File: config.mk
export PLATFORM = asap7
export DESIGN_NAME = mask_encoder_serializer
export DESIGN_NICKNAME = d
export VERILOG_FILES = /design/src/rtl/enc_pkg.sv /design/src/rtl/decoder5x32.sv /design/src/rtl/priority_encoder32x5.sv /design/src/rtl/mask_encoder_serializer.sv
export SDC_FILE = /design/constraint.sdc
export NUM_CORES = 1
export LEC_CHECK = 0
export ABC_CLOCK_PERIOD_IN_PS = 795
export BUFFER_PORTS_ARGS = -buffer_cell BUFx4_ASAP7_75t_R
export CELL_PAD_IN_SITES_DETAIL_PLACEMENT = 1
export CELL_PAD_IN_SITES_GLOBAL_PLACEMENT = 1
export CORE_MARGIN = 3
export CORE_UTILIZATION = 45
export CORNER = BC
export DETAILED_ROUTE_END_ITERATION = 10
export PLACE_DENSITY = 0.89
export SLEW_MARGIN = 25
export SYNTH_ARGS = -nofsm -noshare
export SYNTH_HDL_FRONTEND = slang
export SYNTH_SLANG_ARGS = --single-unit
export TNS_END_PERCENT = 1
File: constraint.sdc
# times in ps, capacitances in fF
create_clock -name clk -period 795 [get_ports clk]
set_input_delay 119.25 -clock clk [delete_from_list [all_inputs] [get_ports clk]]
set_output_delay 119.25 -clock clk [all_outputs]
set_load 2 [all_outputs]
File: src/rtl/enc_pkg.sv
// Shared types and constants for the mask encoder/serializer.
package enc_pkg;

  // Register count (mask width); must stay a power of two.
  localparam int unsigned N = 32;
  // Index width, derived from N.
  localparam int unsigned W = $clog2(N);

  typedef logic [N-1:0] mask_t;
  typedef logic [W-1:0] idx_t;

  typedef enum logic {
    IDLE,
    BUSY
  } enc_state_t;

endpackage

File: src/rtl/decoder5x32.sv
// 5-to-32 one-hot decoder with enable; output is all zeros when disabled.
module decoder5x32
  import enc_pkg::*;
(
  input  idx_t  idx,
  input  logic  en,
  output mask_t onehot
);

  // Shift a single bit into place only while enabled.
  always_comb begin
    onehot = '0;
    if (en) begin
      onehot = mask_t'(1) << idx;
    end
  end

endmodule

File: src/rtl/priority_encoder32x5.sv
// Combinational lowest-index-wins priority encoder: 32-bit mask to 5-bit index.
// idx is 0 when no bit is set; any flags a non-empty mask.
module priority_encoder32x5
  import enc_pkg::*;
(
  input  mask_t mask,
  output idx_t  idx,
  output logic  any
);

  // Scan from the top down so the lowest set bit is the last one written.
  always_comb begin
    idx = '0;
    for (int i = N - 1; i >= 0; i--) begin
      if (mask[i]) begin
        idx = idx_t'(i);
      end
    end
  end

  assign any = |mask;

endmodule

File: src/rtl/mask_encoder_serializer.sv
// Serializes a multi-hot register mask into a stream of set-bit indices, lowest first,
// one per cycle, with valid/ready on both sides.
// Optional feature: define ENC_SERIALIZER_ONEHOT_EN to add out_onehot, the one-hot
// decode of out_idx gated by out_valid.
module mask_encoder_serializer
  import enc_pkg::*;
(
  input  logic         clk,
  input  logic         reset,
  input  logic         in_valid,
  output logic         in_ready,
  input  logic [N-1:0] in_mask,
  output logic         out_valid,
  input  logic         out_ready,
  output logic [W-1:0] out_idx,
  output logic         out_last
`ifdef ENC_SERIALIZER_ONEHOT_EN
  ,
  output logic [N-1:0] out_onehot
`endif
);

  enc_state_t state;
  mask_t      rem;
  idx_t       pe_idx;
  logic       pe_any;
  logic       one_left;

  priority_encoder32x5 u_prienc (
    .mask (rem),
    .idx  (pe_idx),
    .any  (pe_any)
  );

  // Exactly one bit remaining: non-empty and clearing the lowest set bit leaves nothing.
  always_comb begin
    one_left = pe_any && ((rem & (rem - mask_t'(1))) == '0);
  end

  // Outputs derive only from registered state and rem, never from in_* directly.
  always_comb begin
    in_ready  = (state == IDLE);
    out_valid = (state == BUSY);
    out_idx   = out_valid ? pe_idx : '0;
    out_last  = out_valid && one_left;
  end

`ifdef ENC_SERIALIZER_ONEHOT_EN
  decoder5x32 u_dec (
    .idx    (out_idx),
    .en     (out_valid),
    .onehot (out_onehot)
  );
`endif

  // FSM and remaining-bits register; a zero mask completes its handshake without output.
  always_ff @(posedge clk) begin
    if (reset) begin
      state <= IDLE;
      rem   <= '0;
    end else begin
      unique case (state)
        IDLE: begin
          if (in_valid && (in_mask != '0)) begin
            rem   <= in_mask;
            state <= BUSY;
          end
        end
        BUSY: begin
          if (out_ready) begin
            rem <= rem & ~(mask_t'(1) << pe_idx);
            if (one_left) begin
              state <= IDLE;
            end
          end
        end
        default: begin
          state <= IDLE;
          rem   <= '0;
        end
      endcase
    end
  end

endmodule
# Word-level counts from Yosys, hierarchy flattened

Index checks and enable logic that the tools add are counted.

Flip-flop bits (word level): 33
Word-level logic and storage cells: 57

$add $sub $neg: 1
Equal/unequal tests: 2
Shift-type cells: 1
Multiplexer cells: 40
Bitwise operators: 4
Reduce and logical (&&, ||, !) cells: 7

Operator list:

| kind                                                                    | count |
|---|---|
| 5-bit 2-to-1 mux                                                        | 33 |
| 32-bit bitwise AND                                                      | 2 |
| 32-bit 2-to-1 mux                                                       | 2 |
| 32-bit one-hot mux with 2 select lines                                  | 1 |
| 32-bit logical NOT                                                      | 1 |
| 32-bit NOT                                                              | 1 |
| 32-bit nonzero test                                                     | 1 |
| 32-bit OR reduction                                                     | 1 |
| 1-bit by 5-bit left shift with 32-bit output, first input constant      | 1 |
| 32-bit by 1-bit subtractor with 32-bit output, second input constant    | 1 |
| 1-bit logical AND                                                       | 3 |
| 1-bit 2-to-1 mux                                                        | 3 |
| 2-bit by 1-bit inequality test with 1-bit output, second input constant | 1 |
| 2-bit inequality test, second input constant                            | 1 |
| 1-bit one-hot mux with 2 select lines                                   | 1 |
| 2-bit AND reduction                                                     | 1 |
| 1-bit NOT                                                               | 1 |

# Logic depth before layout (Yosys ltp)

Gate-level depths: netlist (run 1).

Depth in word-level cells: 37
Depth in mapped cells: 11

# Hierarchy

From an unflattened synthesis (run 1), not the netlist that was laid out.

Cell total of the unflattened synthesis: 391
Area, all modules: 43.317 µm²

By module, submodules not included:

| module                  | times used | cells an instance | area each (µm²) | seq. area each (µm²) |
|---|---|---|---|---|
| mask_encoder_serializer | 1          | 315               | 36.581          | 9.623 |
| priority_encoder32x5    | 1          | 76                | 6.736           | 0.000 |

# Worst setup path before layout (run 1)

No wires, ideal clock.

Path type: register -> output
Start point: register rem[2]
End point: output port out_last
Arrival time: 248.0 ps
Required time: 675.8 ps
Slack: 427.7 ps
Stages on the path, launching flop included: 10
Path through: DFFHQNx1 -> BUFx6f -> AND4x1 -> BUFx6f -> AND5x2 -> AO31x2 -> AND5x2 -> AND5x2 -> AND5x2 -> AND2x2

Longest elaborated chain between the ends: 5
Elaborated cells on any way between the ends: 6

RTL lines:

| what                                          | RTL line                      | text |
|---|---|---|
| start, declared                               | mask_encoder_serializer.sv:24 | `mask_t rem;` |
| start signal, assigned                        | mask_encoder_serializer.sv:65 | `rem <= in_mask;` |
| start signal, assigned                        | mask_encoder_serializer.sv:71 | `rem <= rem & ~(mask_t'(1) << pe_idx);` |
| 32-bit by 1-bit subtractor with 32-bit output | mask_encoder_serializer.sv:37 | `one_left = pe_any && ((rem & (rem - mask_t'(1))) == '0);` |
| 32-bit bitwise AND                            | mask_encoder_serializer.sv:37 |  |
| 32-bit logical NOT                            | mask_encoder_serializer.sv:37 |  |
| 1-bit logical AND *                           | mask_encoder_serializer.sv:37 |  |
| 1-bit logical AND *                           | mask_encoder_serializer.sv:45 | `out_last = out_valid && one_left;` |
| end, declared                                 | mask_encoder_serializer.sv:16 | `output logic out_last` |

Every way passes the cells marked *; elsewhere a longest branch is shown, timed or not.

# Worst setup path after layout (run 1)

Start point: input port in_mask[24]
End point: register rem[13]

Longest elaborated chain between the ends: 4

RTL lines:

| what                                                              | RTL line                      | text |
|---|---|---|
| start, declared                                                   | mask_encoder_serializer.sv:12 | `input logic [N-1:0] in_mask,` |
| 32-bit nonzero test                                               | mask_encoder_serializer.sv:64 | `if (in_valid && (in_mask != '0)) begin` |
| 1-bit logical AND                                                 | mask_encoder_serializer.sv:64 |  |
| 2-bit by 1-bit inequality test with 1-bit output (no source line) | --                            |  |
| 2-bit AND reduction (no source line)                              | --                            |  |

Every way passes these cells.
A chain may end at the register's enable or synchronous reset.

==> out/qor.yml, run 1 <==
ir_worst_vdd_uv: 1248
cp.required_ps: 821
rows: 33
synth_ff_type: "DFFHQNx1"
cap_viol_max_count: 0
first_pass_iters: 4
finalCritPeriodShare_pct: 60.46
cts_sinks: 33
min_period_ps: 480.7
multi_input_area_um2: 26.96
p_switching_mw: 0.07382
area_growth_pct: 11.80
async_flop_share_pct: 0
n_antenna_cell: 0
reg2reg_depth: 6
die_x_um: 15.39
cts_tree: "built"
path_clk_slew_ps: 22
relSlewSlack_pct: 39.40
setup_violations: 0
ys_ff_latch: 33
drt_iter0_drc: 51
power_density_mw_per_mm2: 4557
root_buffer: "BUFx2"
syn_inst: 329
postSynthAreaPerCell_um2: 0.1205
cts_buffers: 5
min-delay-start: "rem[27]"
post-dp-hpwl_um: 806.1
tightest_slew_ps: 193.9
ant_nets: 0
combPwrFrac_pct: 44.8
critical_path.most_common_cell: "OR4x1"
cts_hold_buffers: 0
finalHoldViolations: 0
crit_family: "simple AND/OR/NAND/NOR gates"
rsz0062_at_grt: "false"
p_leak_nw: 26.68
grt_start_max_net_pins: 47
cts_max_path_buffers: 2
setup_tns_ps: 0
num_vias: 3261
fin_util_pct: 53.27
crit_chain: "BUFx4 -> OR4x1 -> OR5x1 -> OR4x1 -> AND3x1 -> AO21x1 -> OA211x2 -> AOI211x1"
fillCellCount: 622
worstHoldEndpoint: "rem[27]"
layout-drive-gt1-share_pct: 39.04
wl_per_cell_um: 2.488
synth_nets: 365
h-tree-depth: 2
netlist_area_um2: 39.66
intPower_mw: 0.1282
path_max_fanout: 33
gr-usage-all-layers_pct: 5.362
layout_common_cells: "43 x BUFx4, 37 x NAND2x1, 36 x AO21x1"
fmax_ghz: 2.080
rrSetupSlack_ps: 412
slowest_stage: "AO21x1"
report.final.slew_viol_count: 0
startpoint_type: "input port"
fin_nets: 392
cts_resized: 0
crit_arrival_ps: 506
crit_path_end_kind: "flop"
ff_latch_area_um2: 9.623
start_util_pct: 47.64
via_per_inst: 7.727
port_buffers: 43
hold_class: "flop to flop"
grt_pass1_vias: 3076
synth_cell_types: 36
rr_startpoint: "out_valid"
path_buf_inv: 1
seqPwrFrac_pct: 38.1
wl_um: 1050
reg2reg_to: "rem[17]"
die-area_um2: 236.8
pwr-share-clk_pct: 17.0
hold_path_depth: 1
chipHeight_um: 15.39
ys_seq_area_share_pct: 24.26
max_stage_delay_ps: 98
grt_pass1_wl_um: 1621
ios: 44
clock_skew_ps: 3.254
crit_type: "input port to flop"
route.detailed.drc: 0
synth_warnings: 1
status: "finished, final reports clean"
power_switching_share_pct: 36.54
fp.coreArea_um2: 83.24
final_common_cell: "BUFx4"
clkLatencyLatePin_ps: 38
grt_overflow: 0
cts_setup_buffers: 0
gp_congestion: 0.5877
## cells in the mapped netlist, drive strengths merged, types with 9 or more instances
| master | instances | area (µm²) |
|---|---|---|
| AND2 | 19 | 1.662 |
| AND3 | 22 | 1.954 |
| AND4 | 11 | 1.166 |
| AO21 | 36 | 3.149 |
| AOI21 | 9 | 1.050 |
| BUF | 24 | 2.274 |
| DFFHQN | 33 | 9.623 |
| INV | 18 | 0.8019 |
| NAND2 | 37 | 3.237 |
| NOR2 | 16 | 1.400 |
| OA21 | 30 | 3.062 |
| OA211 | 21 | 2.449 |
| OAI21 | 12 | 1.400 |
## final cells by class
class | count | share of cell area (%)
multi-input combinational | 254 | 60.80
sequential | 33 | 21.70
timing repair buffer | 44 | 10.10
tap | 66 | 4.341
inverter | 18 | 1.809
clock buffer | 7 | 1.250
## metrics by stage
stage | hold WS (ps) | instances | total power, mW | worst slack [ps] | instance area [µm²]
after floorplan | 48.12 | 329 | 0.1543 | 427.7 | 39.66
after global placement | 50.94 | 415 | 0.1682 | 294.6 | 43.78
after detailed placement | 51.67 | 415 | 0.1694 | 287.0 | 43.78
after CTS | 52.53 | 422 | 0.2018 | 322.0 | 44.34
after global routing | 54.97 | 422 | 0.2081 | 307.2 | 44.34
final | 52.79 | 422 | 0.2020 | 314.3 | 44.34
## kinds of logic (layout without fill, tap and decap cells)
family	after synthesis	in the layout	share of synthesized area, %
AOI/OAI and AO/OA	128	128	36.51
and+or+nand+nor	126	126	31.47
buffers and inverters	42	69	7.757
DFF	33	33	24.26
## worst register-to-register path: stages (launching register included)
cell and delay (ps):
DFFHQNx1 38, BUFx3 41, AND3x1 122, AO21x1 110, OAI21x1 27, AO21x1 20
OA211x2 25
## how the worst max path moves through the flow
| stage | from | end | slack (ps) | cells past startpoint |
|---|---|---|---|---|
| 2_1_floorplan | rem[2] | out_last | 428 | 9 |
| 3_3_place_gp | in_mask[24] | rem[13] | 295 | 8 |
| 3_5_place_dp | in_mask[24] | rem[11] | 287 | 8 |
| 4_1_cts | in_mask[24] | rem[13] | 322 | 8 |
| 5_1_grt | in_mask[24] | rem[13] | 307 | 8 |
| 6_report | in_mask[24] | rem[13] | 314 | 8 |
## power groups by stage
stage	Combinational [mW]	Sequential, mW	Clock, mW
finish	0.0905	0.0771	0.0344
global route	0.0944	0.0776	0.0362
CTS	0.0904	0.0770	0.0345
detailed placement	0.0901	0.0793	0
global placement	0.0890	0.0792	0
floorplan	0.0784	0.0758	0
## flip-flops by register name (all words and copies together), names as in the netlist
name and flops:
rem 32, out_valid 1
## routing by layer
layer / up-vias / routed length (µm) / track usage [%]
M3: 185 / 467 / 9.932
M2: 1795 / 408 / 12.34
M4: 21 / 145 / 2.590
M6: 0 / 0 / 0
M5: 0 / 29 / 1.196
M1: 1260 / - / -
M7: - / 0 / 0
Note: power is estimated with default switching activity, not from simulation.
==> run 2, diff against run 1 <==
--- a/config.mk
+++ b/config.mk
@@ -5,12 +5,13 @@
 export SDC_FILE = /design/constraint.sdc
 export NUM_CORES = 1
 export LEC_CHECK = 0
-export ABC_CLOCK_PERIOD_IN_PS = 795
+export ABC_AREA = 1
+export ABC_CLOCK_PERIOD_IN_PS = 444
 export BUFFER_PORTS_ARGS = -buffer_cell BUFx4_ASAP7_75t_R
 export CELL_PAD_IN_SITES_DETAIL_PLACEMENT = 1
 export CELL_PAD_IN_SITES_GLOBAL_PLACEMENT = 1
 export CORE_MARGIN = 3
-export CORE_UTILIZATION = 45
+export CORE_UTILIZATION = 44
 export CORNER = BC
 export DETAILED_ROUTE_END_ITERATION = 10
 export PLACE_DENSITY = 0.89
==> constraint.sdc (replaced) <==
# times in ps, capacitances in fF
create_clock -name clk -period 444 [get_ports clk]
set_input_delay 66.6 -clock clk [delete_from_list [all_inputs] [get_ports clk]]
set_output_delay 66.6 -clock clk [all_outputs]
set_load 2 [all_outputs]
==> run 2 against run 1 <==
Die area barely moved. Largest power group unchanged. Routed wire length down 3.6%. Critical path depth increased by 7. Critical endpoint is now out_last.
==> out/qor.yml, run 2 <==
status: "finished, final reports clean"  # unchanged
fmax_ghz: 2.470
synth-simple-area-share_pct: 30.70  # was 31.47%
largest_register: "rem"  # unchanged
ios: 44  # unchanged
path_max_fanout: 7  # was 33
rows: 33  # unchanged
crit_chain: "AND2x4 -> INVx4 -> NOR2x2 -> NAND2x2 -> INVx3 -> AND3x1 -> AND3x1 -> AND3x1 -> NAND2x1 -> INVx1 -> AOI21x1 -> AOI211x1 -> AND2x2 -> AND3x4 -> BUFx4"  # was BUFx4 -> OR4x1 -> OR5x1 -> OR4x1 -> AND3x1 -> AO21x1 -> OA211x2 -> AOI211x1
synth_xor_area_share_pct: 0  # unchanged
first_pass_iters: 4  # unchanged
synth_warnings: 1  # unchanged
chipHeight_um: 15.38  # was 15.39 µm
port_buffers: 43  # unchanged
largest_reg_flops: 32  # unchanged
synth.largest_area_cell: "DFFHQNx1"  # unchanged
p_leak_nw: 27.62  # was 26.68 nW
final_common_cell: "AO21x1"  # was BUFx4
postSynthAreaPerCell_um2: 0.1095  # was 0.1205 µm²
cts_sinks: 33  # unchanged
setup_tns_ps: 0  # unchanged
ir_worst_vdd_uv: 2179  # was 1248 µV
synth_area_leaders: "DFFHQNx1 25%, AO21x1 12%, OA21x2 8.2%, NAND2x1 6.1%, NOR2x1 6.1%"  # was DFFHQNx1 24%, NAND2x1 8.2%, AO21x1 7.9%, OA21x2 7.7%, OA211x2 6.2%
min_period_ps: 404.8
synthAdderAreaFrac_pct: 0  # unchanged
crit_path_end_kind: "output port"  # was flop
drt_iter0_drc: 81  # was 51
start_util_pct: 46.56  # was 47.64%
setup_violations: 0  # unchanged
synth_compound_area_share_pct: 36.19  # was 36.51%
slowest_stage: "DFFHQNx1"  # was AO21x1
ant_nets: 0  # unchanged
grt_pass1_vias: 3208  # was 3076
multi_input_area_um2: 25.92  # was 26.96 µm²
rsz0062_at_grt: "false"  # unchanged
cp.required_ps: 377  # was 821 ps
synthTopCellsByCount: "55 x AO21x1, 40 x INVx1, 33 x DFFHQNx1"  # was 37 x NAND2x1, 36 x AO21x1, 33 x DFFHQNx1
relSlewSlack_pct: 61.97  # was 39.40%
grt_pass1_wl_um: 1609  # was 1621 µm
fin_nets: 427  # was 392
wl_um: 1012  # was 1050 µm
critical_path.most_common_cell: "AND3x1"  # was OR4x1
n_antenna_cell: 0  # unchanged
grt_start_max_net_pins: 56  # was 47
area_growth_pct: 16.52  # was 11.80%
route.detailed.drc: 0  # unchanged
synth_cell_types: 31  # was 36
fp.coreArea_um2: 83.24  # unchanged
die-area_um2: 236.7  # was 236.8 µm²
cts_tree: "built"  # unchanged
post-dp-hpwl_um: 823.6  # was 806.1 µm
layout-drive-gt1-share_pct: 34.95  # was 39.04%
clkLatencyLatePin_ps: 41  # was 38 ps
ys_ff_latch: 33  # unchanged
fillCellCount: 664  # was 622
synth_nets: 390  # was 365
report.final.slew_viol_count: 0  # unchanged
path_clk_slew_ps: 30  # was 22 ps
wl_per_cell_um: 2.210  # was 2.488 µm
synth_comb_area_leader: "compound AO/OA/AOI/OAI gates"  # unchanged
tightest_slew_ps: 121.7  # was 193.9 ps
gp_congestion: 0.5566  # was 0.5877
startpoint_type: "flop"  # was input port
grt_overflow: 0  # unchanged
async_flop_share_pct: 0  # unchanged
num_vias: 3176  # was 3261
netlist_area_um2: 38.75  # was 39.66 µm²
syn_inst: 354  # was 329
cts_resized: 0  # unchanged
clock_skew_ps: 4.720  # was 3.254 ps
cap_viol_max_count: 0  # unchanged
finalHoldViolations: 0  # unchanged
synth_top_area_share_pct: 24.83  # was 24.26%
crit_type: "flop to output port"  # was input port to flop
max_stage_delay_ps: 53  # was 98 ps
synth_ff_type: "DFFHQNx1"  # unchanged
finalCritPeriodShare_pct: 91.18
yosysMostFrequentCell: "AO21x1"  # was NAND2x1
cts_hold_buffers: 0  # unchanged
root_buffer: "BUFx2"  # unchanged
h-tree-depth: 2  # unchanged
ff_latch_area_um2: 9.623  # unchanged
gr-usage-all-layers_pct: 5.272  # was 5.362%
die_x_um: 15.38  # was 15.39 µm
via_per_inst: 6.934  # was 7.727
power_density_mw_per_mm2: 8711  # was 4557 mW/mm²
cts_buffers: 5  # unchanged
ys_seq_area_share_pct: 24.83  # was 24.26%
cts_setup_buffers: 0  # unchanged
hold_class: "flop to flop"  # unchanged
cts_max_path_buffers: 2  # unchanged
fin_util_pct: 54.25  # was 53.27%
crit_arrival_ps: 338  # was 506 ps
layout_common_cells: "55 x AO21x1, 43 x BUFx4, 40 x INVx1"  # was 43 x BUFx4, 37 x NAND2x1, 36 x AO21x1
-- run 2: cell types whose count changed in the layout (fill, tap and decap cells not counted), sizes merged, moves of 5 or more --
cell,previous run,this run
AOI211,6,1
AO21,36,56
AND4,11,3
NAND2,37,29
NOR2,16,29
OA211,21,14
AOI21,9,20
AND2,19,24
INV,18,45
-- run 2: power by group --
part	switching [mW]	total, mW	internal, mW
Combinational	0.0794	0.158	0.0790
Sequential	0.0153	0.140	0.125
Clock	0.0466	0.0950	0.0484
-- run 2: cell type report --
| cell class | instances | share of cell area (%) |
|---|---|---|
| Clock inverter | 2 | 0.3875 |
| Sequential cell | 33 | 21.31 |
| Clock buffer | 6 | 1.776 |
| Tap cell | 66 | 4.262 |
| Multi-Input combinational cell | 261 | 57.41 |
| Inverter | 43 | 4.359 |
| Timing Repair Buffer | 47 | 10.49 |
-- run 2: path summary, 6_finish.rpt --
kind / end / from / depth (start not counted) / slack, ps
worst min-delay path: rem[7] / rem[7] / 1 / 42
worst max-delay path: out_last / rem[0] / 15 / 39
worst min register to register: rem[7] / rem[7] / 1 / 42
worst max register to register: out_valid / rem[0] / 15 / 160
-- run 2: logic make-up after synthesis --
group / after synthesis
compound gates: 137
simple gates: 124
buf+inv: 60
flops: 33
-- run 2: metal layers --
metal  up-vias  part of all wire (%)  track usage (%)  wire (µm)
M1        1288                     -                -          -
M2        1735                    36            10.40        364
M3         119                    49            10.75        494
M4          34                    10            2.421        101
M5           0                   5.1            1.999         52
M6           0                     0                0          0
M7           -                     0                0          0
-- run 2: stage by stage --
step	total power [mW]	setup slack [ps]	instance area, µm²	cells	hold WS, ps
global placement	0.3001	95.75	44.18	450	40.66
finish	0.3934	39.15	45.15	458	42.43
CTS	0.3946	40.53	45.15	458	42.50
global route	0.4052	25.69	45.15	458	43.62
floorplan	0.2724	122.8	38.75	354	38.96
detailed placement	0.3022	91.74	44.18	450	41.39
-- run 2: worst max-delay path, delay by kind of cell (launching register included) --
kind	cells	cell delay, ps
simple gates	9	168
flops	1	53
buf+inv	4	49
compound gates	2	23
==> run 3, diff against run 2 <==
==> constraint.sdc (replaced) <==
# times in ps, capacitances in fF
create_clock -name clk -period 444 [get_ports clk]
set_input_delay 88.8 -clock clk [delete_from_list [all_inputs] [get_ports clk]]
set_output_delay 88.8 -clock clk [all_outputs]
set_load 5 [all_outputs]
==> run 3 against run 2 <==
Worst hold slack got worse by 0.10 ps. Final cell count up 0.22%. Clock skew is 0.69 ps lower. First-iteration DRC count is 6.2% lower. Largest power group unchanged. Highest routed layer unchanged.
==> out/qor.yml, run 3 (same netlist as run 2, synthesis figures left out) <==
status: "finished, final reports clean"  # unchanged
relSlewSlack_pct: 62.85  # was 61.97%
finalCritPeriodShare_pct: 96.41  # was 91.18%
gp_congestion: 0.5584  # was 0.5566
routed-wl-m3_um: 501  # was 494 µm
cts_tree: "built"  # unchanged
p_switching_mw: 0.1388  # was 0.1413 mW
power_density_mw_per_mm2: 8180  # was 8711 mW/mm²
ant_nets: 0  # unchanged
cts_setup_buffers: 0  # unchanged
path_clk_slew_ps: 26  # was 30 ps
start_util_pct: 46.56  # unchanged
route.detailed.drc: 0  # unchanged
via_per_inst: 7.000  # was 6.934
grt_pass1_wl_um: 1597  # was 1609 µm
rows: 33  # unchanged
area_growth_pct: 15.84  # was 16.52%
post-dp-hpwl_um: 829.6  # was 823.6 µm
cts_buffers: 5  # unchanged
setup_tns_ps: 0  # unchanged
pre_cts_slack_ps: 67.21  # was 91.74 ps
cts_hold_buffers: 0  # unchanged
cap_viol_max_count: 0  # unchanged
seqPwrFrac_pct: 38.1  # was 35.6%
setup_violations: 0  # unchanged
gr-usage-all-layers_pct: 5.289  # was 5.272%
largest_reg_flops: 32  # unchanged
first_pass_iters: 4  # unchanged
cp.required_ps: 355  # was 377 ps
intPower_mw: 0.2284  # was 0.2520 mW
layout-drive-gt1-share_pct: 35.11  # was 34.95%
crit_type: "flop to output port"  # unchanged
rsz0062_at_grt: "false"  # unchanged
grt_overflow: 0  # unchanged
hold_class: "flop to flop"  # unchanged
tightest_slew_ps: 118.9  # was 121.7 ps
path_max_fanout: 7  # unchanged
pwr-share-clk_pct: 18.0  # was 24.2%
startpoint_type: "flop"  # unchanged
ios: 44  # unchanged
grt_pass1_vias: 3153  # was 3208
min_period_ps: 428.1  # was 404.8 ps
ff_latch_area_um2: 9.623  # unchanged
fmax_ghz: 2.336  # was 2.470 GHz
layout_common_cells: "55 x AO21x1, 43 x BUFx4, 40 x INVx1"  # unchanged
fin_nets: 428  # was 427
crit_path_end_kind: "output port"  # unchanged
ir_worst_vdd_uv: 1916  # was 2179 µV
clkLatencyLatePin_ps: 40  # was 41 ps
combPwrFrac_pct: 43.9  # was 40.3%
chipHeight_um: 15.38  # unchanged
root_buffer: "BUFx2"  # unchanged
cts_sinks: 33  # unchanged
finalHoldViolations: 0  # unchanged
port_buffers: 43  # unchanged
h-tree-depth: 2  # unchanged
fillCellCount: 656  # was 664
die-area_um2: 236.7  # unchanged
m2Wirelength_um: 363  # was 364 µm
wl_um: 1029  # was 1012 µm
multi_input_area_um2: 25.92  # unchanged
die_x_um: 15.38  # unchanged
m4_length_um: 116  # was 101 µm
report.final.slew_viol_count: 0  # unchanged
fp.coreArea_um2: 83.24  # unchanged
worst_slack_ps: 15.94  # was 39.15 ps
crit_arrival_ps: 339  # was 338 ps
p_leak_nw: 27.28  # was 27.62 nW
largest_register: "rem"  # unchanged
drt_iter0_drc: 76  # was 81
clock_skew_ps: 4.031  # was 4.720 ps
grt_start_max_net_pins: 56  # unchanged
cts_max_path_buffers: 2  # unchanged
final_common_cell: "AO21x1"  # unchanged
num_vias: 3213  # was 3176
n_antenna_cell: 0  # unchanged
power_switching_share_pct: 37.80  # was 35.92%
cts_resized: 0  # unchanged
wl_per_cell_um: 2.242  # was 2.210 µm
## run 3: through the flow
stage	power (mW)	utilization [%]	hold slack (ps)	cells	area, µm²
after floorplan	0.2746	-	38.96	354	38.75
after global placement	0.3026	53.18	40.66	451	44.26
after detailed placement	0.3048	53.18	41.34	451	44.26
after CTS	0.3675	53.93	42.21	459	44.89
after global routing	0.3782	53.93	43.99	459	44.89
final	0.3672	53.93	42.32	459	44.89
## run 3: layout make-up
cell class | instances | share of cell area, %
clock buffers | 7 | 1.234
repair buffers | 48 | 10.75
flip-flops and latches | 33 | 21.44
well taps | 66 | 4.287
inverters | 43 | 4.385
clock inverters | 1 | 0.1624
multi-input cells | 261 | 57.75
## run 3: routing by layer
| metal | vias to the layer above | share of wire (%) | global-route usage, % |
|---|---|---|---|
| M7 | - | 0 | 0 |
| M6 | 0 | 0 | 0 |
| M5 | 0 | 4.6 | 1.691 |
| M4 | 38 | 11 | 2.724 |
| M3 | 152 | 49 | 10.75 |
| M2 | 1733 | 35 | 10.48 |
| M1 | 1290 | - | - |
## run 3: worst paths after layout
check | from | to | slack [ps] | depth (start not counted)
hold / removal | rem[4] | rem[4] | 42 | 1
hold reg to reg | rem[4] | rem[4] | 42 | 1
setup / recovery | rem[1] | out_last | 16 | 15
setup reg to reg | rem[10] | out_valid | 160 | 13
## run 3: power groups by stage
stage | logic, mW | registers, mW | clock network [mW]
floorplan | 0.133 | 0.141 | 0
global placement | 0.159 | 0.144 | 0
detailed placement | 0.161 | 0.144 | 0
CTS | 0.162 | 0.140 | 0.0661
global route | 0.168 | 0.141 | 0.0692
finish | 0.161 | 0.140 | 0.0662
## run 3: critical path, stage by stage, from the launching register on
cell,delay (ps)
DFFHQNx1,51
AND2x4,21
INVx4,8
NOR2x2,13
NAND2x2,14
INVx3,12
AND3x1,24
AND3x1,26
AND3x1,26
NAND2x1,8
INVx1,12
AOI21x1,10
AOI211x1,12
AND2x2,18
AND3x4,20
BUFx4,21
